This design was run with a modified .lib file in place of the original IHP SG13G2 PDK's. Gate delays, capacitances and power were changed (see the excerpt below), so these are not the results of the original IHP SG13G2. The PDK's .lef, .gds and wire RC files are unchanged.

===== src/rtl/trace_trig_shaper_if.sv =====
// Match-side and trigger-side signal bundle for the trace trigger shaper.
// The master drives the matcher/config inputs; the slave is the shaper.
interface trace_trig_shaper_if #(
  parameter int pMATCH_RULES = 8,
  parameter int pCOUNT_WIDTH = 8,
  parameter int pTIME_WIDTH  = 16
);
  logic                    I_match;
  logic [pMATCH_RULES-1:0] I_matching_pattern;
  logic [pMATCH_RULES-1:0] I_rule_select;
  logic                    I_arm;
  logic                    I_abort;
  logic                    I_oneshot;
  logic [pCOUNT_WIDTH-1:0] I_match_target;
  logic [pTIME_WIDTH-1:0]  I_delay;
  logic [pTIME_WIDTH-1:0]  I_pulse_width;
  logic [pTIME_WIDTH-1:0]  I_holdoff;

  logic                    O_trig_out;
  logic                    O_armed;
  logic                    O_busy;
  logic [2:0]              O_state;
  logic [pCOUNT_WIDTH-1:0] O_match_seen;
  logic [7:0]              O_trig_count;

  modport master (
    output I_match, I_matching_pattern, I_rule_select, I_arm, I_abort,
           I_oneshot, I_match_target, I_delay, I_pulse_width, I_holdoff,
    input  O_trig_out, O_armed, O_busy, O_state, O_match_seen, O_trig_count
  );

  modport slave (
    input  I_match, I_matching_pattern, I_rule_select, I_arm, I_abort,
           I_oneshot, I_match_target, I_delay, I_pulse_width, I_holdoff,
    output O_trig_out, O_armed, O_busy, O_state, O_match_seen, O_trig_count
  );
endinterface


===== src/rtl/trace_trig_shaper.sv =====
// Shapes per-cycle trace match pulses into the final capture trigger:
// rule qualification, Nth-match count, delay, pulse width, holdoff, one-shot/re-arm.
module trace_trig_shaper #(
  parameter int pMATCH_RULES = 8,
  parameter int pCOUNT_WIDTH = 8,
  parameter int pTIME_WIDTH  = 16
) (
  input  logic                TRACECLK,
  input  logic                reset,
  trace_trig_shaper_if.slave  bus
);

  typedef enum logic [2:0] {
    S_IDLE    = 3'd0,
    S_ARMED   = 3'd1,
    S_DELAY   = 3'd2,
    S_PULSE   = 3'd3,
    S_HOLDOFF = 3'd4
  } state_t;

  localparam logic [pTIME_WIDTH-1:0]  T_ONE = pTIME_WIDTH'(1);
  localparam logic [pCOUNT_WIDTH-1:0] C_ONE = pCOUNT_WIDTH'(1);

  state_t                  state, state_nxt, exit_state;
  logic                    q, hit, timer_done;
  logic [pCOUNT_WIDTH-1:0] seen_r, seen_inc, target_eff;
  logic [pTIME_WIDTH-1:0]  timer_r, width_r, holdoff_r, width_eff;
  logic                    trig_r;
  logic [7:0]              trig_cnt_r;

  assign q          = bus.I_match && |(bus.I_matching_pattern & bus.I_rule_select);
  assign seen_inc   = (&seen_r) ? seen_r : seen_r + C_ONE;
  assign target_eff = (bus.I_match_target == '0) ? C_ONE : bus.I_match_target;
  assign width_eff  = (bus.I_pulse_width == '0) ? T_ONE : bus.I_pulse_width;
  assign hit        = (state == S_ARMED) && q && (seen_inc >= target_eff);
  assign timer_done = (timer_r == '0);
  assign exit_state = bus.I_oneshot ? S_IDLE : S_ARMED;

  // State register
  always_ff @(posedge TRACECLK or posedge reset) begin
    if (reset) state <= S_IDLE;
    else       state <= state_nxt;
  end

  // Next-state logic; abort overrides everything
  always_comb begin
    state_nxt = state;
    if (bus.I_abort) begin
      state_nxt = S_IDLE;
    end else begin
      case (state)
        S_IDLE:    if (bus.I_arm) state_nxt = S_ARMED;
        S_ARMED:   if (hit) state_nxt = (bus.I_delay != '0) ? S_DELAY : S_PULSE;
        S_DELAY:   if (timer_done) state_nxt = S_PULSE;
        S_PULSE:   if (timer_done) state_nxt = (holdoff_r != '0) ? S_HOLDOFF : exit_state;
        S_HOLDOFF: if (timer_done) state_nxt = exit_state;
        default:   state_nxt = S_IDLE;
      endcase
    end
  end

  // Datapath: timer is a down-counter loaded with (period - 1) on each phase entry
  always_ff @(posedge TRACECLK or posedge reset) begin
    if (reset) begin
      trig_r     <= 1'b0;
      trig_cnt_r <= '0;
      seen_r     <= '0;
      timer_r    <= '0;
      width_r    <= '0;
      holdoff_r  <= '0;
    end else if (bus.I_abort) begin
      trig_r    <= 1'b0;
      seen_r    <= '0;
      timer_r   <= '0;
      width_r   <= '0;
      holdoff_r <= '0;
    end else begin
      trig_r <= (state_nxt == S_PULSE);
      if (state != S_PULSE && state_nxt == S_PULSE)
        trig_cnt_r <= trig_cnt_r + 8'd1;

      if (state != S_ARMED && state_nxt == S_ARMED)
        seen_r <= '0;
      else if (state == S_ARMED && q)
        seen_r <= seen_inc;

      case (state)
        S_ARMED: begin
          if (hit) begin
            width_r   <= width_eff;
            holdoff_r <= bus.I_holdoff;
            timer_r   <= (bus.I_delay != '0) ? bus.I_delay - T_ONE : width_eff - T_ONE;
          end
        end
        S_DELAY:   timer_r <= timer_done ? width_r - T_ONE : timer_r - T_ONE;
        S_PULSE: begin
          if (!timer_done)           timer_r <= timer_r - T_ONE;
          else if (holdoff_r != '0)  timer_r <= holdoff_r - T_ONE;
          else                       timer_r <= '0;
        end
        S_HOLDOFF: if (!timer_done) timer_r <= timer_r - T_ONE;
        default:   timer_r <= '0;
      endcase
    end
  end

  // Outputs
  always_comb begin
    bus.O_trig_out   = trig_r;
    bus.O_armed      = (state == S_ARMED);
    bus.O_busy       = (state == S_DELAY) || (state == S_PULSE) || (state == S_HOLDOFF);
    bus.O_state      = state;
    bus.O_match_seen = seen_r;
    bus.O_trig_count = trig_cnt_r;
  end

endmodule


===== src/flat_wrapper.sv =====
// flat-port wrapper written by rule: the top's interface ports become plain ports
module trace_trig_shaper_flat 
#(
  parameter int pMATCH_RULES = 8,
  parameter int pCOUNT_WIDTH = 8,
  parameter int pTIME_WIDTH  = 16
)
  (TRACECLK, reset, bus_I_match, bus_I_matching_pattern, bus_I_rule_select, bus_I_arm, bus_I_abort, bus_I_oneshot, bus_I_match_target, bus_I_delay, bus_I_pulse_width, bus_I_holdoff, bus_O_trig_out, bus_O_armed, bus_O_busy, bus_O_state, bus_O_match_seen, bus_O_trig_count);
  trace_trig_shaper_if #(.pMATCH_RULES(pMATCH_RULES), .pCOUNT_WIDTH(pCOUNT_WIDTH), .pTIME_WIDTH(pTIME_WIDTH)) bus_i ();
  input  logic TRACECLK;
  input  logic reset;
  input wire logic [$bits(bus_i.I_match)-1:0] bus_I_match;
  input wire logic [$bits(bus_i.I_matching_pattern)-1:0] bus_I_matching_pattern;
  input wire logic [$bits(bus_i.I_rule_select)-1:0] bus_I_rule_select;
  input wire logic [$bits(bus_i.I_arm)-1:0] bus_I_arm;
  input wire logic [$bits(bus_i.I_abort)-1:0] bus_I_abort;
  input wire logic [$bits(bus_i.I_oneshot)-1:0] bus_I_oneshot;
  input wire logic [$bits(bus_i.I_match_target)-1:0] bus_I_match_target;
  input wire logic [$bits(bus_i.I_delay)-1:0] bus_I_delay;
  input wire logic [$bits(bus_i.I_pulse_width)-1:0] bus_I_pulse_width;
  input wire logic [$bits(bus_i.I_holdoff)-1:0] bus_I_holdoff;
  output wire logic [$bits(bus_i.O_trig_out)-1:0] bus_O_trig_out;
  output wire logic [$bits(bus_i.O_armed)-1:0] bus_O_armed;
  output wire logic [$bits(bus_i.O_busy)-1:0] bus_O_busy;
  output wire logic [$bits(bus_i.O_state)-1:0] bus_O_state;
  output wire logic [$bits(bus_i.O_match_seen)-1:0] bus_O_match_seen;
  output wire logic [$bits(bus_i.O_trig_count)-1:0] bus_O_trig_count;
  assign bus_i.I_match = bus_I_match;
  assign bus_i.I_matching_pattern = bus_I_matching_pattern;
  assign bus_i.I_rule_select = bus_I_rule_select;
  assign bus_i.I_arm = bus_I_arm;
  assign bus_i.I_abort = bus_I_abort;
  assign bus_i.I_oneshot = bus_I_oneshot;
  assign bus_i.I_match_target = bus_I_match_target;
  assign bus_i.I_delay = bus_I_delay;
  assign bus_i.I_pulse_width = bus_I_pulse_width;
  assign bus_i.I_holdoff = bus_I_holdoff;
  assign bus_O_trig_out = bus_i.O_trig_out;
  assign bus_O_armed = bus_i.O_armed;
  assign bus_O_busy = bus_i.O_busy;
  assign bus_O_state = bus_i.O_state;
  assign bus_O_match_seen = bus_i.O_match_seen;
  assign bus_O_trig_count = bus_i.O_trig_count;
  trace_trig_shaper #(.pMATCH_RULES(pMATCH_RULES), .pCOUNT_WIDTH(pCOUNT_WIDTH), .pTIME_WIDTH(pTIME_WIDTH)) u_core (.TRACECLK(TRACECLK), .reset(reset), .bus(bus_i));
endmodule

===== config.mk =====
export PLATFORM = ihp-sg13g2
export DESIGN_NAME = trace_trig_shaper_flat
export DESIGN_NICKNAME = d
export VERILOG_FILES = /design/src/rtl/trace_trig_shaper_if.sv /design/src/rtl/trace_trig_shaper.sv /design/src/flat_wrapper.sv
export SDC_FILE = /design/constraint.sdc
export NUM_CORES = 1
export LEC_CHECK = 0
export BUFFER_PORTS_ARGS = -buffer_cell sg13g2_buf_2
export CORE_MARGIN = 20
export CORE_UTILIZATION = 30
export CTS_CLUSTER_SIZE = 6
export DETAILED_ROUTE_END_ITERATION = 10
export LIB_FILES = /design/modified/sg13g2_stdcell_typ_1p20V_25C.lib
export PLACE_DENSITY_LB_ADDON = 0.15
export SYNTH_ARGS = -nofsm -noshare
export SYNTH_HDL_FRONTEND = slang
export SYNTH_SLANG_ARGS = --single-unit

===== constraint.sdc =====
create_clock -name TRACECLK -period 2.3 [get_ports TRACECLK]
set_input_delay 0.46 -clock TRACECLK [delete_from_list [all_inputs] [get_ports TRACECLK]]
set_output_delay 0.46 -clock TRACECLK [all_outputs]
set_load 0.005 [all_outputs]

===== ihp-sg13g2_excerpts/config.mk =====
# From ihp-sg13g2/config.mk (excerpt)
# A value set with ?= is a default, which the design's own settings replace.
export DONT_USE_CELLS += \
sg13g2_lgcp_1 \
sg13g2_sighold \
sg13g2_slgcp_1 \
sg13g2_dfrbp_2
export IO_PLACER_V ?= Metal2
export IO_PLACER_H ?= Metal3
export CORE_MARGIN ?= 17.5
export PLACE_DENSITY ?= 0.65
export MIN_ROUTING_LAYER    ?= Metal2
export MAX_ROUTING_LAYER    ?= Metal5

===== ihp-sg13g2_excerpts/tech.lef =====
# From ihp-sg13g2/lef/sg13g2_tech.lef (excerpt)
LAYER Metal2
  TYPE ROUTING ;
  DIRECTION VERTICAL ;
  PITCH 0.48 ;
  WIDTH 0.20 ;
END Metal2
LAYER Metal3
  TYPE ROUTING ;
  DIRECTION HORIZONTAL ;
  PITCH 0.42 ;
  WIDTH 0.20 ;
END Metal3
LAYER Metal4
  TYPE ROUTING ;
  DIRECTION VERTICAL ;
  PITCH 0.48 ;
  WIDTH 0.20 ;
END Metal4
LAYER Metal5
  TYPE ROUTING ;
  DIRECTION HORIZONTAL ;
  PITCH 0.42 ;
  WIDTH 0.20 ;
END Metal5
# From ihp-sg13g2/lef/sg13g2_stdcell.lef (excerpt)
SITE CoreSite
  CLASS CORE ;
  SIZE 0.48 BY 3.78 ;
END CoreSite

===== ihp-sg13g2_excerpts/setRC.tcl =====
# From ihp-sg13g2/setRC.tcl (excerpt)
# kohm/um and pF/um, for estimates until the routed wires are extracted.
set_layer_rc -layer Metal2 -resistance 2.53519E-03 -capacitance 1.69121E-04
set_layer_rc -layer Metal3 -resistance 1.54329E-03 -capacitance 1.82832E-04
set_layer_rc -layer Metal4 -resistance 6.31424E-04 -capacitance 1.66454E-04
set_layer_rc -layer Metal5 -resistance 6.84051E-04 -capacitance 8.57431E-05
set_wire_rc -signal -resistance 2.07259E-03 -capacitance 1.73072E-04
set_wire_rc -clock -resistance 2.48603E-03 -capacitance 1.44812E-04

===== ihp-sg13g2_excerpts/modified/cells.lib =====
/* modified .lib: these are not the original PDK's values */
/* An excerpt, not the whole library; the values are the modified ones that the flow read. Cells:
   for some kinds of gate, the type with the most total area after synthesis of run 1. Some cells of
   the worst setup path after synthesis of run 1 are included. Some of that path's arcs have their
   delay table, with only the index points near the path's slews and loads. Where several tables fit
   an arc's edges, the slowest sets its delay; tables that set no delay on this path are left out.
   Further tables are examples, with their first few index points only. Other cells, attributes and
   tables are omitted. */
/* /design/modified/sg13g2_stdcell_typ_1p20V_25C.lib (modified) */
library (sg13g2_stdcell_typ_1p20V_25C) {
  delay_model : table_lookup;
  capacitive_load_unit (1,pf);
  leakage_power_unit : "1pW";
  time_unit : "1ns";
  voltage_unit : "1V";
  input_threshold_pct_fall : 50;
  input_threshold_pct_rise : 50;
  nom_voltage : 1.2;
  output_threshold_pct_fall : 50;
  output_threshold_pct_rise : 50;
  slew_lower_threshold_pct_fall : 20;
  slew_lower_threshold_pct_rise : 20;
  slew_upper_threshold_pct_fall : 80;
  slew_upper_threshold_pct_rise : 80;
  power_lut_template (POWER_7x7ds1) {
    variable_1 : input_transition_time;
    variable_2 : total_output_net_capacitance;
  }
  lu_table_template (TIMING_DELAY_7x7ds1) {
    variable_1 : input_net_transition;
    variable_2 : total_output_net_capacitance;
  }
  power_lut_template (passive_POWER_7x1ds1) {
    variable_1 : input_transition_time;
  }
  cell (sg13g2_a21oi_1) {
    area : 9.072;
    cell_leakage_power : 169.426;
    pin (Y) {
      direction : "output";
      function : "!((A1*A2)+B1)";
    }
    pin (A1) {
      direction : "input";
      capacitance : 0.00289336;
      rise_capacitance : 0.00286648;
      fall_capacitance : 0.00292024;
    }
    pin (A2) {
      direction : "input";
      capacitance : 0.00292751;
      rise_capacitance : 0.00297199;
      fall_capacitance : 0.00288303;
    }
    pin (B1) {
      direction : "input";
      capacitance : 0.00276316;
      rise_capacitance : 0.00283085;
      fall_capacitance : 0.00269548;
    }
  }
  cell (sg13g2_a221oi_1) {
    area : 14.5152;
    pin (Y) {
      direction : "output";
      function : "!((A1*A2)+(B1*B2)+C1)";
      timing () {
        related_pin : "A1";
        timing_sense : negative_unate;
        timing_type : combinational;
        when : "(A2 * B1 * !B2 * !C1)";
        cell_rise (TIMING_DELAY_7x7ds1) {
          index_1 ("0.0186, 0.0966, 0.174");
          index_2 ("0.001, 0.0234, 0.039");
          values ( \
            "0.0950431, 0.273541, 0.39598", \
            "0.120272, 0.300642, 0.423385", \
            "0.137782, 0.32107, 0.444074" \
          );
        }
      }
    }
    pin (A1) {
      direction : "input";
      capacitance : 0.00284789;
      rise_capacitance : 0.0028236;
      fall_capacitance : 0.00287218;
    }
    pin (A2) {
      direction : "input";
      capacitance : 0.00288237;
      rise_capacitance : 0.00292873;
      fall_capacitance : 0.00283602;
    }
    pin (B1) {
      direction : "input";
      capacitance : 0.00280755;
      rise_capacitance : 0.00279956;
      fall_capacitance : 0.00281554;
    }
    pin (B2) {
      direction : "input";
      capacitance : 0.00289977;
      rise_capacitance : 0.00296184;
      fall_capacitance : 0.0028377;
    }
    pin (C1) {
      direction : "input";
      capacitance : 0.00274166;
      rise_capacitance : 0.00281604;
      fall_capacitance : 0.00266729;
    }
  }
  cell (sg13g2_and2_1) {
    area : 9.072;
    cell_leakage_power : 145.867;
    pin (X) {
      direction : "output";
      function : "(A*B)";
      timing () {
        related_pin : "A";
        timing_sense : positive_unate;
        timing_type : combinational;
        cell_rise (TIMING_DELAY_7x7ds1) {
          index_1 ("0.0186, 0.0966");
          index_2 ("0.001, 0.0234, 0.039");
          values ( \
            "0.0749162, 0.152643, 0.202027", \
            "0.111291, 0.190117, 0.239415" \
          );
        }
      }
    }
    pin (A) {
      direction : "input";
      capacitance : 0.00226288;
      rise_capacitance : 0.00226449;
      fall_capacitance : 0.00226126;
    }
    pin (B) {
      direction : "input";
      capacitance : 0.00225715;
      rise_capacitance : 0.00230465;
      fall_capacitance : 0.00220964;
    }
  }
  cell (sg13g2_buf_1) {
    area : 7.2576;
    cell_leakage_power : 164.372;
    pin (X) {
      direction : "output";
      function : "A";
    }
    pin (A) {
      direction : "input";
      capacitance : 0.00258026;
      rise_capacitance : 0.00261371;
      fall_capacitance : 0.00254682;
    }
  }
  cell (sg13g2_buf_2) {
    area : 9.072;
    pin (X) {
      direction : "output";
      function : "A";
      timing () {
        related_pin : "A";
        timing_sense : positive_unate;
        timing_type : combinational;
        cell_fall (TIMING_DELAY_7x7ds1) {
          index_1 ("0.0186, 0.0966");
          index_2 ("0.001, 0.0468");
          values ( \
            "0.0518905, 0.104183", \
            "0.0827294, 0.136127" \
          );
        }
      }
    }
    pin (A) {
      direction : "input";
      capacitance : 0.00298596;
      rise_capacitance : 0.00303582;
      fall_capacitance : 0.00293609;
    }
  }
  cell (sg13g2_dfrbpq_1) {
    area : 48.9888;
    cell_leakage_power : 1148.66;
    pin (Q) {
      direction : "output";
      function : "IQ";
      timing () {
        related_pin : "CLK";
        timing_sense : non_unate;
        timing_type : rising_edge;
        cell_rise (TIMING_DELAY_7x7ds1) {
          index_1 ("0.0186, 0.0966");
          index_2 ("0.001, 0.0234, 0.039");
          values ( \
            "0.212584, 0.301316, 0.360226", \
            "0.263681, 0.353195, 0.412262" \
          );
        }
      }
    }
    pin (CLK) {
      direction : "input";
      capacitance : 0.00360058;
      rise_capacitance : 0.00386016;
      fall_capacitance : 0.00329775;
      internal_power () {
        rise_power (passive_POWER_7x1ds1) {
          index_1 ("0.0186, 0.0966, 0.174");
          values ( \
            "0.0178958, 0.01727, 0.0173128" \
          );
        }
      }
    }
    pin (D) {
      direction : "input";
      capacitance : 0.00184551;
      rise_capacitance : 0.00183239;
      fall_capacitance : 0.00185864;
    }
    pin (RESET_B) {
      direction : "input";
      capacitance : 0.00661266;
      rise_capacitance : 0.00662557;
      fall_capacitance : 0.00660189;
    }
    ff (IQ,IQN) {
      clear : "RESET_B'";
      clocked_on : "CLK";
      next_state : "D";
    }
  }
  cell (sg13g2_inv_1) {
    area : 5.4432;
    cell_leakage_power : 68.0435;
    pin (Y) {
      direction : "output";
      function : "!(A)";
      timing () {
        related_pin : "A";
        timing_sense : negative_unate;
        timing_type : combinational;
        cell_rise (TIMING_DELAY_7x7ds1) {
          index_1 ("0.0186, 0.0966, 0.174");
          index_2 ("0.001, 0.0234, 0.039");
          values ( \
            "0.0180969, 0.0747093, 0.112761", \
            "0.0350534, 0.112094, 0.151661", \
            "0.0435242, 0.141706, 0.185889" \
          );
        }
      }
    }
    pin (A) {
      direction : "input";
      capacitance : 0.00367034;
      rise_capacitance : 0.00373658;
      fall_capacitance : 0.00360411;
    }
  }
  cell (sg13g2_mux2_1) {
    area : 18.144;
    cell_leakage_power : 268.51;
    pin (X) {
      direction : "output";
      function : "(!S*A0)+(S*A1)";
      timing () {
        related_pin : "A0";
        timing_sense : positive_unate;
        timing_type : combinational;
        cell_rise (TIMING_DELAY_7x7ds1) {
          index_1 ("0.0186, 0.0966");
          index_2 ("0.001, 0.0234");
          values ( \
            "0.0824283, 0.156109", \
            "0.119481, 0.193509" \
          );
        }
      }
      internal_power () {
        related_pin : "S";
        rise_power (POWER_7x7ds1) {
          index_1 ("0.0186, 0.0966, 0.174");
          index_2 ("0.001, 0.0234, 0.039");
          values ( \
            "0.0109829, 0.0114434, 0.0114767", \
            "0.0108724, 0.0113095, 0.0113802", \
            "0.0108346, 0.0111861, 0.0112607" \
          );
        }
      }
    }
    pin (A0) {
      direction : "input";
      capacitance : 0.00261372;
      rise_capacitance : 0.00265363;
      fall_capacitance : 0.0025738;
    }
    pin (A1) {
      direction : "input";
      capacitance : 0.00271153;
      rise_capacitance : 0.00275129;
      fall_capacitance : 0.00267178;
    }
    pin (S) {
      direction : "input";
      capacitance : 0.00474729;
      rise_capacitance : 0.00479079;
      fall_capacitance : 0.00470379;
    }
  }
  cell (sg13g2_nand2_1) {
    area : 7.2576;
    cell_leakage_power : 86.9328;
    pin (Y) {
      direction : "output";
      function : "!(A*B)";
    }
    pin (A) {
      direction : "input";
      capacitance : 0.00253962;
      rise_capacitance : 0.00257632;
      fall_capacitance : 0.00250291;
    }
    pin (B) {
      direction : "input";
      capacitance : 0.00262075;
      rise_capacitance : 0.00272451;
      fall_capacitance : 0.00251698;
    }
  }
  cell (sg13g2_nand3_1) {
    area : 9.072;
    pin (Y) {
      direction : "output";
      function : "!(A*B*C)";
      timing () {
        related_pin : "B";
        timing_sense : negative_unate;
        timing_type : combinational;
        cell_fall (TIMING_DELAY_7x7ds1) {
          index_1 ("0.0186, 0.0966");
          index_2 ("0.001, 0.0234");
          values ( \
            "0.0389198, 0.137709", \
            "0.0578897, 0.162837" \
          );
        }
      }
    }
    pin (A) {
      direction : "input";
      capacitance : 0.0025342;
      rise_capacitance : 0.00256585;
      fall_capacitance : 0.00250254;
    }
    pin (B) {
      direction : "input";
      capacitance : 0.00264835;
      rise_capacitance : 0.00274112;
      fall_capacitance : 0.00255558;
    }
    pin (C) {
      direction : "input";
      capacitance : 0.00262167;
      rise_capacitance : 0.00272822;
      fall_capacitance : 0.00251512;
    }
  }
  cell (sg13g2_nor2_1) {
    area : 7.2576;
    cell_leakage_power : 140.97;
    pin (Y) {
      direction : "output";
      function : "!(A+B)";
    }
    pin (A) {
      direction : "input";
      capacitance : 0.00291905;
      rise_capacitance : 0.00289169;
      fall_capacitance : 0.00294641;
    }
    pin (B) {
      direction : "input";
      capacitance : 0.0028023;
      rise_capacitance : 0.00287306;
      fall_capacitance : 0.00273153;
    }
  }
  cell (sg13g2_nor4_1) {
    area : 10.8864;
    pin (Y) {
      direction : "output";
      function : "!(A+B+C+D)";
      timing () {
        related_pin : "A";
        timing_sense : negative_unate;
        timing_type : combinational;
        cell_rise (TIMING_DELAY_7x7ds1) {
          index_1 ("0.0186, 0.0966, 0.174");
          index_2 ("0.001, 0.0234");
          values ( \
            "0.105442, 0.348168", \
            "0.128457, 0.371892", \
            "0.143791, 0.389464" \
          );
        }
      }
    }
    pin (A) {
      direction : "input";
      capacitance : 0.00286728;
      rise_capacitance : 0.0028343;
      fall_capacitance : 0.00290025;
    }
    pin (B) {
      direction : "input";
      capacitance : 0.00288288;
      rise_capacitance : 0.00287412;
      fall_capacitance : 0.00289164;
    }
    pin (C) {
      direction : "input";
      capacitance : 0.00285344;
      rise_capacitance : 0.00286672;
      fall_capacitance : 0.00284014;
    }
    pin (D) {
      direction : "input";
      capacitance : 0.00271929;
      rise_capacitance : 0.00280748;
      fall_capacitance : 0.0026311;
    }
  }
  cell (sg13g2_o21ai_1) {
    area : 9.072;
    cell_leakage_power : 252.014;
    pin (Y) {
      direction : "output";
      function : "!((A1+A2)*B1)";
      timing () {
        related_pin : "A2";
        timing_sense : negative_unate;
        timing_type : combinational;
        cell_rise (TIMING_DELAY_7x7ds1) {
          index_1 ("0.0186, 0.0966, 0.174");
          index_2 ("0.001, 0.0234");
          values ( \
            "0.0777835, 0.287764", \
            "0.116904, 0.335149", \
            "0.144361, 0.381437" \
          );
        }
      }
      internal_power () {
        related_pin : "B1";
        rise_power (POWER_7x7ds1) {
          index_1 ("0.0186, 0.0966, 0.174");
          index_2 ("0.001, 0.0234, 0.039");
          values ( \
            "0.00188149, 0.00245205, 0.00244358", \
            "0.0017111, 0.00218983, 0.00223313", \
            "0.00187584, 0.00202912, 0.00218061" \
          );
        }
      }
    }
    pin (A1) {
      direction : "input";
      capacitance : 0.00380985;
      rise_capacitance : 0.00391452;
      fall_capacitance : 0.00370518;
    }
    pin (A2) {
      direction : "input";
      capacitance : 0.00377488;
      rise_capacitance : 0.00398612;
      fall_capacitance : 0.00356364;
    }
    pin (B1) {
      direction : "input";
      capacitance : 0.00362688;
      rise_capacitance : 0.00372857;
      fall_capacitance : 0.00352519;
    }
  }
  cell (sg13g2_or2_1) {
    area : 9.072;
    cell_leakage_power : 159.704;
    pin (X) {
      direction : "output";
      function : "(A+B)";
      timing () {
        related_pin : "A";
        timing_sense : positive_unate;
        timing_type : combinational;
        cell_fall (TIMING_DELAY_7x7ds1) {
          index_1 ("0.0186, 0.0966");
          index_2 ("0.001, 0.0234");
          values ( \
            "0.123329, 0.20931", \
            "0.162377, 0.249452" \
          );
        }
      }
    }
    pin (A) {
      direction : "input";
      capacitance : 0.00298719;
      rise_capacitance : 0.00297575;
      fall_capacitance : 0.00299861;
    }
    pin (B) {
      direction : "input";
      capacitance : 0.00277952;
      rise_capacitance : 0.00284224;
      fall_capacitance : 0.00271678;
    }
  }
  cell (sg13g2_xnor2_1) {
    area : 14.5152;
    cell_leakage_power : 216.191;
    pin (Y) {
      direction : "output";
      function : "!(A^B)";
      timing () {
        related_pin : "A";
        timing_sense : non_unate;
        timing_type : combinational;
        cell_rise (TIMING_DELAY_7x7ds1) {
          index_1 ("0.0186, 0.0966");
          index_2 ("0.001, 0.0234");
          values ( \
            "0.0745227, 0.255389", \
            "0.112255, 0.299459" \
          );
        }
      }
    }
    pin (A) {
      direction : "input";
      capacitance : 0.00522826;
      rise_capacitance : 0.00525913;
      fall_capacitance : 0.0051974;
    }
    pin (B) {
      direction : "input";
      capacitance : 0.00473213;
      rise_capacitance : 0.00475194;
      fall_capacitance : 0.00471232;
    }
  }
}

(results with the modified .lib)
* Word level (Yosys, flattened, before mapping)
Cells that the tools add are included.
** Operators by class
- Equal/unequal tests :: 10
- $add $sub $neg :: 7
- Magnitude comparators :: 1
- Bitwise gates (word level) :: 2
- Reduce and logical (&&, ||, !) cells :: 21
- Multiplexer cells :: 31
** Operator list (number)
- $mux 16 :: 14
- $sub 16x1->16 const B :: 5
- $pmux 16 s4 :: 1
- $mux 8 :: 5
- $logic_not 16->1 :: 2
- $reduce_bool 16->1 :: 2
- $mux 3 :: 7
- $add 8x1->8 const B :: 2
- $pmux 3 s5 :: 1
- $eq 3x2->1 const B :: 3
- $and 8x8->8 :: 1
- $ge 8x8->1 :: 1
- $logic_not 8->1 :: 1
- $reduce_and 8->1 :: 1
- $reduce_or 8->1 :: 1
- $eq 3x1->1 const B :: 2
- $ne 3x2->1 const B :: 2
- $reduce_and 2->1 :: 3
- $logic_and 1x1->1 :: 5
- $reduce_bool 2->1 :: 2
- $eq 3x3->1 const B :: 1
- $logic_not 3->1 :: 1
- $mux 1 :: 3
- $ne 3x1->1 const B :: 1
- 4 further kinds :: 5
** Storage, ports and cells
- Logic and storage cells :: 79
- Input bits :: 78
- Flip-flop bits (word level) :: 68

* Logic depth before layout (Yosys ltp)
Gate-level depths: netlist of run 1.
- Depth in word-level cells :: 12
- Mapped depth :: 15
- Depth with buffers taken out :: 9

* Worst setup path after synthesis of run 1
Ideal clock, no wire load.
- Path kind :: input-to-reg
- Start :: in bus_I_pulse_width[14]
- End :: reg u_core.timer_r[3]
- Arrival :: 1.572 ns
- Setup slack :: 0.561 ns
- Setup time :: 0.167 ns
- Data required time :: 2.133 ns
- Stages :: 9
- Path through :: nor4_1 > nand4_1 > buf_2 > o21ai_1 > or2_1 > nand3_1 > a221oi_1 > nor3_2 > or2_1
** Between the ends
- Word-level cells in the longest chain between the ends :: 7
** RTL lines
- start, declared :: line flat_wrapper.sv:20 : input wire logic [$bits(bus_i.I_pulse_width)-1:0] bus_I_pulse_width;
- $logic_not 16->1 :: line trace_trig_shaper.sv:34 : assign width_eff = (bus.I_pulse_width == '0) ? T_ONE : bus.I_pulse_width;
- $mux 16 :: line trace_trig_shaper.sv:34
- $sub 16x1->16 :: line trace_trig_shaper.sv:92 : timer_r <= (bus.I_delay != '0) ? bus.I_delay - T_ONE : width_eff - T_ONE;
- $mux 16 :: line trace_trig_shaper.sv:92
- $mux 16 :: line trace_trig_shaper.sv:89 : if (hit) begin
- $pmux 16 s4 :: line trace_trig_shaper.sv:87 : case (state)
- $mux 16 :: line trace_trig_shaper.sv:71 : end else if (bus.I_abort) begin
- end signal, assigned :: line trace_trig_shaper.sv:92
- end signal, assigned :: line trace_trig_shaper.sv:95 : S_DELAY: timer_r <= timer_done ? width_r - T_ONE : timer_r - T_ONE;
- end signal, assigned :: line trace_trig_shaper.sv:97 : if (!timer_done) timer_r <= timer_r - T_ONE;
- end, declared :: line trace_trig_shaper.sv:27 : logic [pTIME_WIDTH-1:0] timer_r, width_r, holdoff_r, width_eff;
No other way between the ends. The select of a mux whose other input is x is not followed.
A chain may end at the register's enable or synchronous reset.

* Worst setup path after layout of run 1
- Start :: reg u_core.state[0] (netlist: u_core.bus.O_state[0])
- End :: reg u_core.trig_cnt_r[3] (netlist: u_core.bus.O_trig_count[3])
** Between the ends
- Word-level cells in the longest chain between the ends :: 9
- Elaborated cells on any way between the ends :: 18
- Those cells by class :: eq/ne (6); mux (7); reduce/logical (5)
** RTL lines
- start, declared :: line trace_trig_shaper.sv:24 : state_t state, state_nxt, exit_state;
- start signal, assigned :: line trace_trig_shaper.sv:42 : else state <= state_nxt;
- $eq 3x1->1 :: line trace_trig_shaper.sv:35, trace_trig_shaper.sv:51
- $logic_and 1x1->1 (2 in series) :: line trace_trig_shaper.sv:35 : assign hit = (state == S_ARMED) && q && (seen_inc >= target_eff);
- $mux 3 :: line trace_trig_shaper.sv:53 : S_ARMED: if (hit) state_nxt = (bus.I_delay != '0) ? S_DELAY : S_PULSE;
- $pmux 3 s5 :: line trace_trig_shaper.sv:51 : case (state)
- $mux 3 :: line trace_trig_shaper.sv:48 : if (bus.I_abort) begin
- $eq 3x2->1 :: line trace_trig_shaper.sv:79 : if (state != S_PULSE && state_nxt == S_PULSE)
- $logic_and 1x1->1 * :: line trace_trig_shaper.sv:79
- $reduce_and 2->1 (no source line) *
- end signal, assigned :: line trace_trig_shaper.sv:80 : trig_cnt_r <= trig_cnt_r + 8'd1;
- end, declared :: line trace_trig_shaper.sv:29 : logic [7:0] trig_cnt_r;
Every way passes the cells marked *; elsewhere a longest branch is shown, timed or not.

* Use of the excerpt's cells after synthesis of run 1
** Instances and area
- dfrbpq_1 :: number 68, total area 3331.2 um^2
- o21ai_1 :: number 77, total area 698.5 um^2
- mux2_1 :: number 35, total area 635.0 um^2
- a21oi_1 :: number 54, total area 489.9 um^2
- and2_1 :: number 50, total area 453.6 um^2
- xnor2_1 :: number 29, total area 420.9 um^2
- nand2_1 :: number 48, total area 348.4 um^2
- nor2_1 :: number 43, total area 312.1 um^2
- nand3_1 :: number 26, total area 235.9 um^2
- nor4_1 :: number 18, total area 196.0 um^2
- a221oi_1 :: number 11, total area 159.7 um^2
- buf_1 :: number 21, total area 152.4 um^2
- inv_1 :: number 25, total area 136.1 um^2
- or2_1 :: number 15, total area 136.1 um^2
- buf_2 :: number 13, total area 117.9 um^2
- types not in the excerpt (20) :: number 173, total area 2062.3 um^2
- total :: number 706, total area 9885.9 um^2

* Cell delays on the worst setup path before layout of run 1
Ideal clock, no wire load.
** Launch
- Path kind :: input-to-reg
- Arrival at the input port :: 0.4600 ns
** Arcs
- nor4_1 :: timing arc A to Y, edge in and out fall to rise, slew at the input 0.0000 ns, fanout 1, load capacitance 0.0028 pF, arc delay 0.1189 ns
- nand4_1 :: timing arc D to Y, edge in and out rise to fall, slew at the input 0.0990 ns, fanout 1, load capacitance 0.0029 pF, arc delay 0.0913 ns
- buf_2 :: timing arc A to X, edge in and out fall to fall, slew at the input 0.0592 ns, fanout 5, load capacitance 0.0160 pF, arc delay 0.0853 ns
- o21ai_1 :: timing arc A2 to Y, edge in and out fall to rise, slew at the input 0.0328 ns, fanout 6, load capacitance 0.0180 pF, arc delay 0.2458 ns
- or2_1 :: timing arc B to X, edge in and out rise to rise, slew at the input 0.2815 ns, fanout 2, load capacitance 0.0067 pF, arc delay 0.1940 ns
- nand3_1 :: timing arc B to Y, edge in and out rise to fall, slew at the input 0.0613 ns, fanout 1, load capacitance 0.0029 pF, arc delay 0.0578 ns
- a221oi_1 :: timing arc A1 to Y, edge in and out fall to rise, slew at the input 0.0464 ns, fanout 1, load capacitance 0.0055 pF, arc delay 0.1402 ns
- nor3_2 :: timing arc C to Y, edge in and out rise to fall, slew at the input 0.1238 ns, fanout 1, load capacitance 0.0030 pF, arc delay 0.0464 ns
- or2_1 :: timing arc A to X, edge in and out fall to fall, slew at the input 0.0300 ns, fanout 1, load capacitance 0.0019 pF, arc delay 0.1323 ns
** At the end point
- Arrival :: 1.5720 ns
- Data required time :: 2.1334 ns
- Setup slack :: 0.5614 ns

(results with the modified .lib)
==> results of run 1 <==
==> report_power, final <==
part           total [mW]  internal [mW]  switching [mW]
Combinational       0.435          0.216           0.219
Sequential           2.65           2.64          0.0154
Clock                2.50           1.98           0.516
==> metrics by stage <==
step                      instances  area [sq um]  utilization  worst slack (ns)
after floorplan                 706          9890            -             0.119
after global placement          823         10800        0.335             0.186
after detailed placement        823         10800        0.335             0.132
after CTS                       852         11600        0.361             0.117
after global routing            854         11600        0.361            0.0635
final                           854         11600        0.361             0.220
==> placed cells by master, fill, tap and decap left out, drive strengths merged <==
cell / netlist / routed
a21o: 15 / 15
o21ai: 77 / 77
and3: 6 / 6
nand3b: 4 / 4
and2: 50 / 50
and4: 11 / 11
nor4: 22 / 22
nand3: 26 / 26
a21oi: 56 / 56
a221oi: 11 / 11
nand2b: 18 / 18
a22oi: 19 / 19
nand4: 15 / 15
or2: 15 / 15
inv: 27 / 39
or3: 4 / 4
nand2: 49 / 49
buf: 46 / 182
mux2: 35 / 35
xnor2: 29 / 29
or4: 2 / 2
xor2: 10 / 10
nor2b: 19 / 19
dfrbpq: 68 / 68
nor2: 43 / 43
nor3: 29 / 29
==> flip-flops by register name (all words and copies together), names as in the netlist <==
signal                   cells
u_core.holdoff_r            16
u_core.timer_r              16
u_core.width_r              16
u_core.bus.O_match_seen      8
u_core.bus.O_trig_count      8
u_core.bus.O_state           3
u_core.bus.O_trig_out        1
==> logic make-up (layout without fill, tap and decap cells) <==
group	Yosys count	count (layout)	synth area share
simple gates	313	313	0.295
compound gates	178	178	0.179
buf+inv	73	221	0.0672
flops	68	68	0.337
xor+xnor	39	39	0.0573
mux	35	35	0.0642
==> worst min path at each step <==
| stage | cells after the start | slack [ns] | endpoint |
|---|---|---|---|
| 4_1_cts | 1 | 0.40 | u_core.bus.O_trig_count[7]$_DFFE_PP0P_ |
| 3_3_place_gp | 1 | 0.38 | u_core.bus.O_trig_count[7]$_DFFE_PP0P_ |
| 5_1_grt | 3 | 0.42 | u_core.holdoff_r[7]$_DFFE_PP0P_ |
| 6_report | 1 | 0.39 | u_core.bus.O_trig_count[7]$_DFFE_PP0P_ |
| 3_5_place_dp | 1 | 0.39 | u_core.bus.O_trig_count[7]$_DFFE_PP0P_ |
| 2_1_floorplan | 1 | 0.38 | u_core.bus.O_trig_count[7]$_DFFE_PP0P_ |
==> metal layers <==
metal	vias up	global-route usage	part of all wire
Metal1	2843	-	-
Metal3	130	0.112	0.43
Metal4	0	0.000905	0.033
Metal5	-	0	0
Metal2	2536	0.184	0.53
==> area by class of cell <==
class / count / share of cell area
Timing Repair Buffer: 165 / 0.121
Clock inverter: 12 / 0.00562
Inverter: 27 / 0.0142
Multi-Input combinational cell: 565 / 0.507
Clock buffer: 17 / 0.0645
Sequential cell: 68 / 0.287
==> repair_timing <==
item,in CTS,in global routing
setup endpoints to repair,0,3
resized for setup,0,1
setup buffers,0,2
==> metrics.md, run 1 <==
| Metric | Value |
|---|---|
| Number of ports placed on the die boundary | `100` |
| Overall die width | `roughly 220 microns` |
| Routed len/inst | `between 30 and 40 microns` |
| Final number of setup-violating endpoints | `0` |
| Launch instance of the worst register-to-register path | `u_core.bus.O_state[0]$_DFF_PP0_` |
| DR WL Metal3 | `approximately 11000 microns` |
| Routed Metal2 length | `approximately 14000 microns` |
| Total congestion overflow | `0` |
| Weighted congestion reported at the end of routability-driven placement | `~0.5` |
| Wire length of the first global-routing pass | `between 30000 and 40000 microns` |
| Vias in the first global route | `approximately 5.7k` |
| Clock insertion delay at the later pin of the skew report | `around 0.26 ns` |
| Area of the multi-input gates | `about 5900 sq um` |
| Share of the cycle needed by the critical path after routing | `0.904` |
| Maximum clock insertion buffer count | `2` |
| Most used cell, CP | `sg13g2_buf_1` |
| Largest fanout on the critical path | `8` |
| Via density | `between 6 and 7` |
| Slack of the worst reg-to-reg path | `0.22 ns` |
| Required @ worst endpoint | `about 2.4 ns` |
| Cell leakage power | `approximately 2400 nW` |
| Max-cap violations | `0` |
| Area share of the largest cell type after synthesis | `0.337` |
| Endpoint of the most critical register-to-register path | `u_core.bus.O_trig_count[3]$_DFFE_PP0P_` |
| Maximum clock skew at final layout | `between 0.004 and 0.005 ns` |
| # DRC | `0` |
| Max-fanout violation count | `1` |
| Count of final hold-check violations | `0` |
| Yosys warning total | `1` |
| Total nets after synthesis | `784` |
| TritonCTS clock tree | `done` |
| Root buffer cell | `sg13g2_buf_8` |
| Fin Hold WS | `approximately 0.39 ns` |
| Share of final-layout standard cells stronger than drive strength 1 | `0.160` |
| Detailed Routing Iterations Pass 1 | `4` |
| Clock transition at the register clock pins on the worst setup and hold paths after CTS | `around 0.02 ns` |
| Filler instances | `2172` |
| Tightest Pin Transition | `about 0.42 ns` |
| Category of the most critical setup path | `reg -> reg` |
| Fin crit period | `2.08 ns` |
| Register cell area after layout | `3330 sq um` |
| Starting DRT DRC Count | `roughly 280` |
| Number of cells produced by synthesis | `706` |
| Cell taking the most area after synthesis | `sg13g2_dfrbpq_1` |
| Peak supply drop | `~0.009 V` |
| List of most frequent post-synthesis cells | `sg13g2_o21ai_1, sg13g2_dfrbpq_1, sg13g2_a21oi_1` |
| Path type of the worst min-delay path | `reg -> reg` |
| Via count | `around 5.5k` |
| Final sum of negative setup slack | `0 ns` |
| Commonest register cell after synthesis | `sg13g2_dfrbpq_1` |
| Main area contributors after synthesis | `sg13g2_dfrbpq_1, sg13g2_o21ai_1, sg13g2_mux2_1` |
| Critical Path Source | `u_core.bus.O_state[0]$_DFF_PP0_` |
| Endpoint kind of the worst setup timing path | `flip-flop` |
| Largest stage delay on the critical path | `roughly 0.33 ns` |
| Hold buffers post-CTS | `0` |
| Combined global-route utilization of all metal layers | `0.0721` |
| Highest attainable clock frequency | `0.481 GHz` |
| Sink count of the clock tree | `68` |
| Ant diodes | `0` |
| Crit start category | `flip-flop` |
| Area growth from synthesis to layout | `17.5%` |
| Count leader, synth | `sg13g2_o21ai_1` |
| Final wirelength | `approximately 26000 microns` |
| Final slew viol count | `0` |
| Standard-cell rows | `47` |
| Antenna violations before repair | `0` |
| Floorplan die area | `49100 sq um` |
| CP top delay family | `simple AND/OR/NAND/NOR gates` |
| Data arrival, critical path | `approximately 2.2 ns` |
| Buffer and inverter count on the worst path | `4` |
| Standard cell core area | `roughly 32000 sq um` |
| Crit path cell chain | `inv_4, or3_1, inv_8, and3_1, and4_1, o21ai_1, buf_1, a21oi_2, buf_1, nand4_1, xnor2_1` |
| Die Y | `about 220 microns` |
| Violated checks | `max-fanout violations` |
| Slowest cell on the critical path | `sg13g2_or3_1` |
| Initial Util | `0.308` |
| Setup repair after global routing missed its margin | `false` |
| Number of register bits inferred by synthesis | `a little under 70` |
| Routed Metal4 length | `871 microns` |
| Result of the run | `finished, violations left` |
| Total Nets Final | `922` |
| Antenna Nets Post-Route | `0` |
| Max-slew headroom at the worst pin | `0.833` |
| Crit path to | `u_core.bus.O_trig_count[3]$_DFFE_PP0P_` |
| Clock buffer count from CTS | `17` |
| Synth Cell Area | `roughly 9900 sq um` |
| H-tree depth | `4` |
| Largest net degree at the start of global routing | `17` |
| Path length in cells of the critical path | `11` |
| Total power per unit cell area | `between 400 and 500 nW/um^2` |
| Final Power | `5.59 mW` |
| Count of cell types in the netlist | `35` |
| Number of tap cells added at floorplan | `0` |
| Number of cells on the worst reg-to-reg path | `11` |
| Sequential cell area fraction in the yosys report | `0.337` |
| HPWL Detailed | `roughly 21000 microns` |
| Hold Startpoint | `u_core.bus.O_trig_count[7]$_DFFE_PP0P_` |
| Post-synthesis area per instance | `14.0 sq um` |
| IO buf count | `99` |
Note: power is estimated with default switching activity, not from simulation.
==> inputs of run 2 (changes only) <==
--- a/config.mk
+++ b/config.mk
@@ -5,11 +5,11 @@
 export SDC_FILE = /design/constraint.sdc
 export NUM_CORES = 1
 export LEC_CHECK = 0
-export BUFFER_PORTS_ARGS = -buffer_cell sg13g2_buf_2
 export CORE_MARGIN = 20
-export CORE_UTILIZATION = 30
+export CORE_UTILIZATION = 58
 export CTS_CLUSTER_SIZE = 6
 export DETAILED_ROUTE_END_ITERATION = 10
+export DONT_BUFFER_PORTS = 1
 export LIB_FILES = /design/modified/sg13g2_stdcell_typ_1p20V_25C.lib
 export PLACE_DENSITY_LB_ADDON = 0.15
 export SYNTH_ARGS = -nofsm -noshare
(results with the modified .lib)
==> metrics.md, run 2 (synthesis gave the netlist of run 1 again) <==
| Metric | Value |
|---|---|
| Result of the run | `finished, violations left` |
| Violated checks | `max-fanout violations` |
| Clock insertion delay at the later pin of the skew report | `approximately 0.29 ns` |
| Routed len/inst | `~30 microns` |
| Total congestion overflow | `0` |
| Number of buffers inserted by post-CTS setup repair | `0` |
| Leading cell type in the layout, fill and taps excluded | `sg13g2_o21ai_1` |
| Wire length of the first global-routing pass | `between 30000 and 40000 microns` |
| Share of final-layout standard cells stronger than drive strength 1 | `0.0469` |
| Ant diodes | `0` |
| Antenna violations before repair | `0` |
| Launch instance of the worst register-to-register path | `u_core.bus.O_state[0]$_DFF_PP0_` |
| Max-cap violations | `0` |
| Largest stage delay on the critical path | `roughly 0.35 ns` |
| Standard cell core area | `between 15000 and 20000 sq um` |
| Slack of the worst reg-to-reg path | `0.11 ns` |
| Hold buffers post-CTS | `0` |
| Top library cells by usage in the layout, fill and taps aside | `sg13g2_o21ai_1, sg13g2_dfrbpq_1, sg13g2_a21oi_1, sg13g2_and2_1, sg13g2_buf_1` |
| Vias in the first global route | `5204` |
| Total non-filler cell area in the finished layout | `a little over 10000 sq um` |
| Post-cts resize count | `0` |
| Total Nets Final | `between 800 and 900` |
| Peak supply drop | `between 0.008 and 0.009 V` |
| Clock transition at the register clock pins on the worst setup and hold paths after CTS | `0.03 ns` |
| Max-slew headroom at the worst pin | `0.845` |
| Maximum clock insertion buffer count | `2` |
| Number of ports placed on the die boundary | `100` |
| Hold Startpoint | `bus_I_abort` |
| Clock buffer count from CTS | `17` |
| Required @ worst endpoint | `approximately 2.4 ns` |
| Tightest Pin Transition | `a little under 0.4 ns` |
| Largest fanout on the critical path | `8` |
| IO buf count | `0` |
| Total power per unit cell area | `around 430 nW/um^2` |
| Final sum of negative setup slack | `0 ns` |
| Root buffer cell | `sg13g2_buf_4` |
| Highest attainable clock frequency | `0.457 GHz` |
| Starting DRT DRC Count | `about 300` |
| Detailed Routing Iterations Pass 1 | `5` |
| Fin Hold WS | `0.230 ns` |
| Largest net degree at the start of global routing | `17` |
| Slowest cell on the critical path | `sg13g2_a21oi_1` |
| Final wirelength | `22500 microns` |
| Via density | `about 7.1` |
| Setup repair after global routing missed its margin | `false` |
| Share of the cycle needed by the critical path after routing | `0.951` |
| HPWL Detailed | `roughly 18000 microns` |
| Initial Util | `0.609` |
| Crit start category | `flip-flop` |
| Final slew viol count | `0` |
| Data arrival, critical path | `between 2 and 2.5 ns` |
| Max-fanout violation count | `1` |
| Via count | `5308` |
| H-tree depth | `4` |
| Fin crit period | `roughly 2.2 ns` |
| Endpoint kind of the worst setup timing path | `flip-flop` |
| Die Y | `~170 microns` |
| Path type of the worst min-delay path | `in -> reg` |
| Count of final hold-check violations | `0` |
| Count of non-filler cells in the finished layout | `approximately 750` |
| Combined global-route utilization of all metal layers | `0.104` |
| TritonCTS clock tree | `done` |
| Crit path cell chain | `inv_4, or3_1, inv_8, and3_1, and4_1, o21ai_1, a21oi_1, buf_8, a21oi_1, or2_1` |
| Top Registers | `u_core.holdoff_r (16), u_core.timer_r (16), u_core.width_r (16)` |
| Inst Count DP | `between 700 and 800` |
| Final core utilization | `0.636` |
| Overall die width | `171 microns` |
| Area after detailed placement | `~9900 sq um` |
| Floorplan die area | `between 20000 and 30000 sq um` |
| Standard-cell rows | `33` |
| Category of the most critical setup path | `reg -> reg` |
| Cell leakage power | `728 nW` |
| Critical Path Source | `u_core.bus.O_state[0]$_DFF_PP0_` |
| Area growth from synthesis to layout | `4.31%` |
| Maximum clock skew at final layout | `between 0.007 and 0.008 ns` |
| # DRC | `0` |
| Antenna Nets Post-Route | `0` |
| Sink count of the clock tree | `68` |
| Weighted congestion reported at the end of routability-driven placement | `about 0.53` |
| Final number of setup-violating endpoints | `0` |
| Number of tap cells added at floorplan | `0` |
| Most used cell, CP | `sg13g2_a21oi_1` |
## run 2: final timing paths
check                                                    endpoint  depth (start not counted)
max in group asynchronous  u_core.bus.O_match_seen[0]$_DFFE_PP0P_                          3
min in group asynchronous  u_core.bus.O_trig_count[0]$_DFFE_PP0P_                          2
setup / recovery                    u_core.timer_r[3]$_DFFE_PP0P_                         10
hold reg to reg                     u_core.timer_r[6]$_DFFE_PP0P_                          2
setup reg to reg                    u_core.timer_r[3]$_DFFE_PP0P_                         10
hold / removal                     u_core.timer_r[12]$_DFFE_PP0P_                          1
## run 2: through the flow
stage | setup WS, ns | total power [mW]
finish | 0.113 | 4.41
global route | 0.0100 | 4.49
CTS | 0.140 | 4.42
detailed placement | 0.152 | 2.99
global placement | 0.182 | 2.99
floorplan | 0.119 | 2.95
## run 2: power by group
group	internal [mW]	total, mW	switching [mW]
sequential	2.63	2.65	0.0169
clock	1.01	1.43	0.423
combinational	0.149	0.325	0.176
total	3.79	4.41	0.616
## run 2: routing by layer
metal,vias up,track usage,wire length [microns]
Metal4,8,0.000632,924
Metal2,2475,0.259,11400
Metal5,-,0,59
Metal1,2620,-,-
Metal3,205,0.168,10200
## run 2: critical path, delay by kind of cell, from the launching register on
family / cells / cell delay, ns
flip-flops: 1 / 0.29
AND/OR/NAND/NOR: 4 / 0.93
buffers and inverters: 3 / 0.24
AO/OA/AOI/OAI: 3 / 0.55
## run 2: final cells by class
cell class / instances / area [sq um]
multi-input combinational: 565 / 5890
timing repair buffer: 57 / 468
clock buffer: 17 / 392
fill: 883 / 5910
inverter: 27 / 165
sequential: 68 / 3330
clock inverter: 12 / 65.3
==> inputs of run 3 (changes only) <==
--- a/config.mk
+++ b/config.mk
@@ -6,10 +6,11 @@
 export NUM_CORES = 1
 export LEC_CHECK = 0
 export CORE_MARGIN = 20
-export CORE_UTILIZATION = 58
+export CORE_UTILIZATION = 45
 export CTS_CLUSTER_SIZE = 6
 export DETAILED_ROUTE_END_ITERATION = 10
 export DONT_BUFFER_PORTS = 1
+export GPL_ROUTABILITY_DRIVEN = 0
 export LIB_FILES = /design/modified/sg13g2_stdcell_typ_1p20V_25C.lib
 export PLACE_DENSITY_LB_ADDON = 0.15
 export SYNTH_ARGS = -nofsm -noshare
(results with the modified .lib)
==> metrics.md, run 3 (synthesis gave the netlist of run 1 again) <==
| Metric | Value |
|---|---|
| Cell leakage power | `1290 nW` |
| Clock buffer count from CTS | `17` |
| Clock insertion delay at the later pin of the skew report | `0.26 ns` |
| Filler instances | `between 1k and 1.5k` |
| Standard-cell rows | `38` |
| Hold Path End | `u_core.timer_r[11]$_DFFE_PP0P_` |
| # DRC | `0` |
| Max-fanout violation count | `1` |
| Hold buffers post-CTS | `0` |
| Final wirelength | `about 24000 microns` |
| Antenna violations before repair | `0` |
| Path length in cells of the critical path | `8` |
| Number of ports placed on the die boundary | `100` |
| Endpoint kind of the worst setup timing path | `flip-flop` |
| Depth of the worst hold-timing path | `1` |
| Root buffer cell | `sg13g2_buf_8` |
| Via count | `approximately 5.2k` |
| Post-place setup slack | `0.0849 ns` |
| Area after detailed placement | `approximately 9800 sq um` |
| Register cell area after layout | `~3300 sq um` |
| Combined global-route utilization of all metal layers | `0.0892` |
| Buffer and inverter count on the worst path | `0` |
| Peak supply drop | `~0.019 V` |
| Total power per unit cell area | `roughly 510 nW/um^2` |
| Slowest cell on the critical path | `sg13g2_o21ai_1` |
| Tightest Pin Transition | `between 0.4 and 0.5 ns` |
| Metal4 track demand over resource in global routing | `0.00113` |
| HPWL Detailed | `18900 microns` |
| IO buf count | `0` |
| Most utilized layer in the global route result | `Metal2` |
| Crit path cell chain | `nor4_2, nand3b_1, nor2_1, o21ai_1, a22oi_1, o21ai_1, o21ai_1, a21oi_1` |
| Post-cts resize count | `0` |
| Share of final-layout standard cells stronger than drive strength 1 | `0.0483` |
| Routed len/inst | `approximately 32 microns` |
| Maximum clock skew at final layout | `about 0.0055 ns` |
| Vias in the first global route | `between 5k and 6k` |
| Overall die width | `188 microns` |
| Antenna Nets Post-Route | `0` |
| H-tree depth | `4` |
| Top library cells by usage in the layout, fill and taps aside | `sg13g2_o21ai_1, sg13g2_dfrbpq_1, sg13g2_a21oi_1, sg13g2_and2_1, sg13g2_buf_1` |
| Slack of the worst reg-to-reg path | `between 0.08 and 0.09 ns` |
| Largest stage delay on the critical path | `0.36 ns` |
| GR Util Metal2 | `0.232` |
| Starting DRT DRC Count | `approximately 360` |
| Hold Startpoint | `bus_I_abort` |
| Fin crit period | `~2.2 ns` |
| Initial Util | `0.466` |
| Max-slew headroom at the worst pin | `0.809` |
| Most used cell, CP | `sg13g2_o21ai_1` |
| Ant diodes | `0` |
| Wire length of the first global-routing pass | `36100 microns` |
| Number of tap cells added at floorplan | `0` |
| Number of cells on the worst reg-to-reg path | `8` |
| Final number of setup-violating endpoints | `0` |
| Final Power | `5.48 mW` |
| Die Y | `~190 microns` |
| Category of the most critical setup path | `reg -> reg` |
| Crit start category | `flip-flop` |
| Largest net degree at the start of global routing | `17` |
| Worst setup slack after layout | `about 0.084 ns` |
| Largest fanout on the critical path | `6` |
| Path type of the worst min-delay path | `in -> reg` |
| Area of the multi-input gates | `5900 sq um` |
| Final slew viol count | `0` |
| Required @ worst endpoint | `about 2.4 ns` |
| Total non-filler cell area in the finished layout | `around 11000 sq um` |
| Endpoint of the most critical register-to-register path | `u_core.timer_r[4]$_DFFE_PP0P_` |
| TritonCTS clock tree | `done` |
| Fin Hold WS | `0.267 ns` |
| Via density | `around 7` |
| Final sum of negative setup slack | `0 ns` |
| Total Nets Final | `813` |
| Sink count of the clock tree | `68` |
| Setup repair after global routing missed its margin | `false` |
| Top Registers | `u_core.holdoff_r (16), u_core.timer_r (16), u_core.width_r (16)` |
| Area growth from synthesis to layout | `7.67%` |
| Result of the run | `finished, violations left` |
| Launch instance of the worst register-to-register path | `u_core.timer_r[0]$_DFFE_PP0P_` |
| Standard cell core area | `between 20000 and 25000 sq um` |
| Clock transition at the register clock pins on the worst setup and hold paths after CTS | `~0.020 ns` |
| Highest attainable clock frequency | `between 0.4 and 0.5 GHz` |
| Global Route Metal3 Usage | `0.135` |
| Data arrival, critical path | `about 2.3 ns` |
| CP top delay family | `compound AO/OA/AOI/OAI gates` |
| Share of the cycle needed by the critical path after routing | `0.963` |
| Total congestion overflow | `0` |
| Count of final hold-check violations | `0` |
| Number of buffers inserted by post-CTS setup repair | `0` |
| Leading cell type in the layout, fill and taps excluded | `sg13g2_o21ai_1` |
| Detailed Routing Iterations Pass 1 | `5` |
| Maximum clock insertion buffer count | `2` |
| Violated checks | `max-fanout violations` |
| Max-cap violations | `0` |
| Floorplan die area | `roughly 35000 sq um` |
run 3: cell count changes in the layout (fill, tap and decap cells not counted), sizes merged:
| cell | previous run | this run |
|---|---|---|
| buf | 74 | 73 |
run 3: layer usage:
layer	part of all wire	wire length, microns
Metal2	0.53	12500
Metal3	0.44	10300
Metal4	0.037	883
Metal5	0.00055	13
run 3: how the worst max path moves through the flow:
stage                                           start                                     end  slack (ns)
3_5_place_dp   u_core.bus.O_match_seen[2]$_DFFE_PP0P_          u_core.width_r[11]$_DFFE_PP0P_        0.08
5_1_grt                 u_core.timer_r[0]$_DFFE_PP0P_           u_core.timer_r[4]$_DFFE_PP0P_       0.007
4_1_cts        u_core.bus.O_match_seen[2]$_DFFE_PP0P_          u_core.width_r[10]$_DFFE_PP0P_        0.05
2_1_floorplan                                   reset  u_core.bus.O_match_seen[0]$_DFFE_PP0P_        0.12
3_3_place_gp   u_core.bus.O_match_seen[2]$_DFFE_PP0P_          u_core.width_r[14]$_DFFE_PP0P_        0.20
6_report                u_core.timer_r[0]$_DFFE_PP0P_           u_core.timer_r[4]$_DFFE_PP0P_        0.08
run 3: layout make-up:
class                   instances  area share
clock buffers                  17      0.0704
flip-flops and latches         68       0.313
clock inverters                12     0.00614
repair buffers                 56      0.0409
inverters                      27      0.0155
multi-input cells             565       0.554
run 3: power by group:
group	switching, mW	internal [mW]	total (mW)
logic	0.182	0.144	0.326
registers	0.0172	2.64	2.66
clock network	0.511	1.98	2.50
total	0.710	4.77	5.48
run 3: per-stage QoR:
| stage | util | std cells |
|---|---|---|
| CTS | 0.501 | 745 |
| floorplan | - | 706 |
| global placement | 0.463 | 716 |
| finish | 0.501 | 745 |
| global route | 0.501 | 745 |
| detailed placement | 0.463 | 716 |
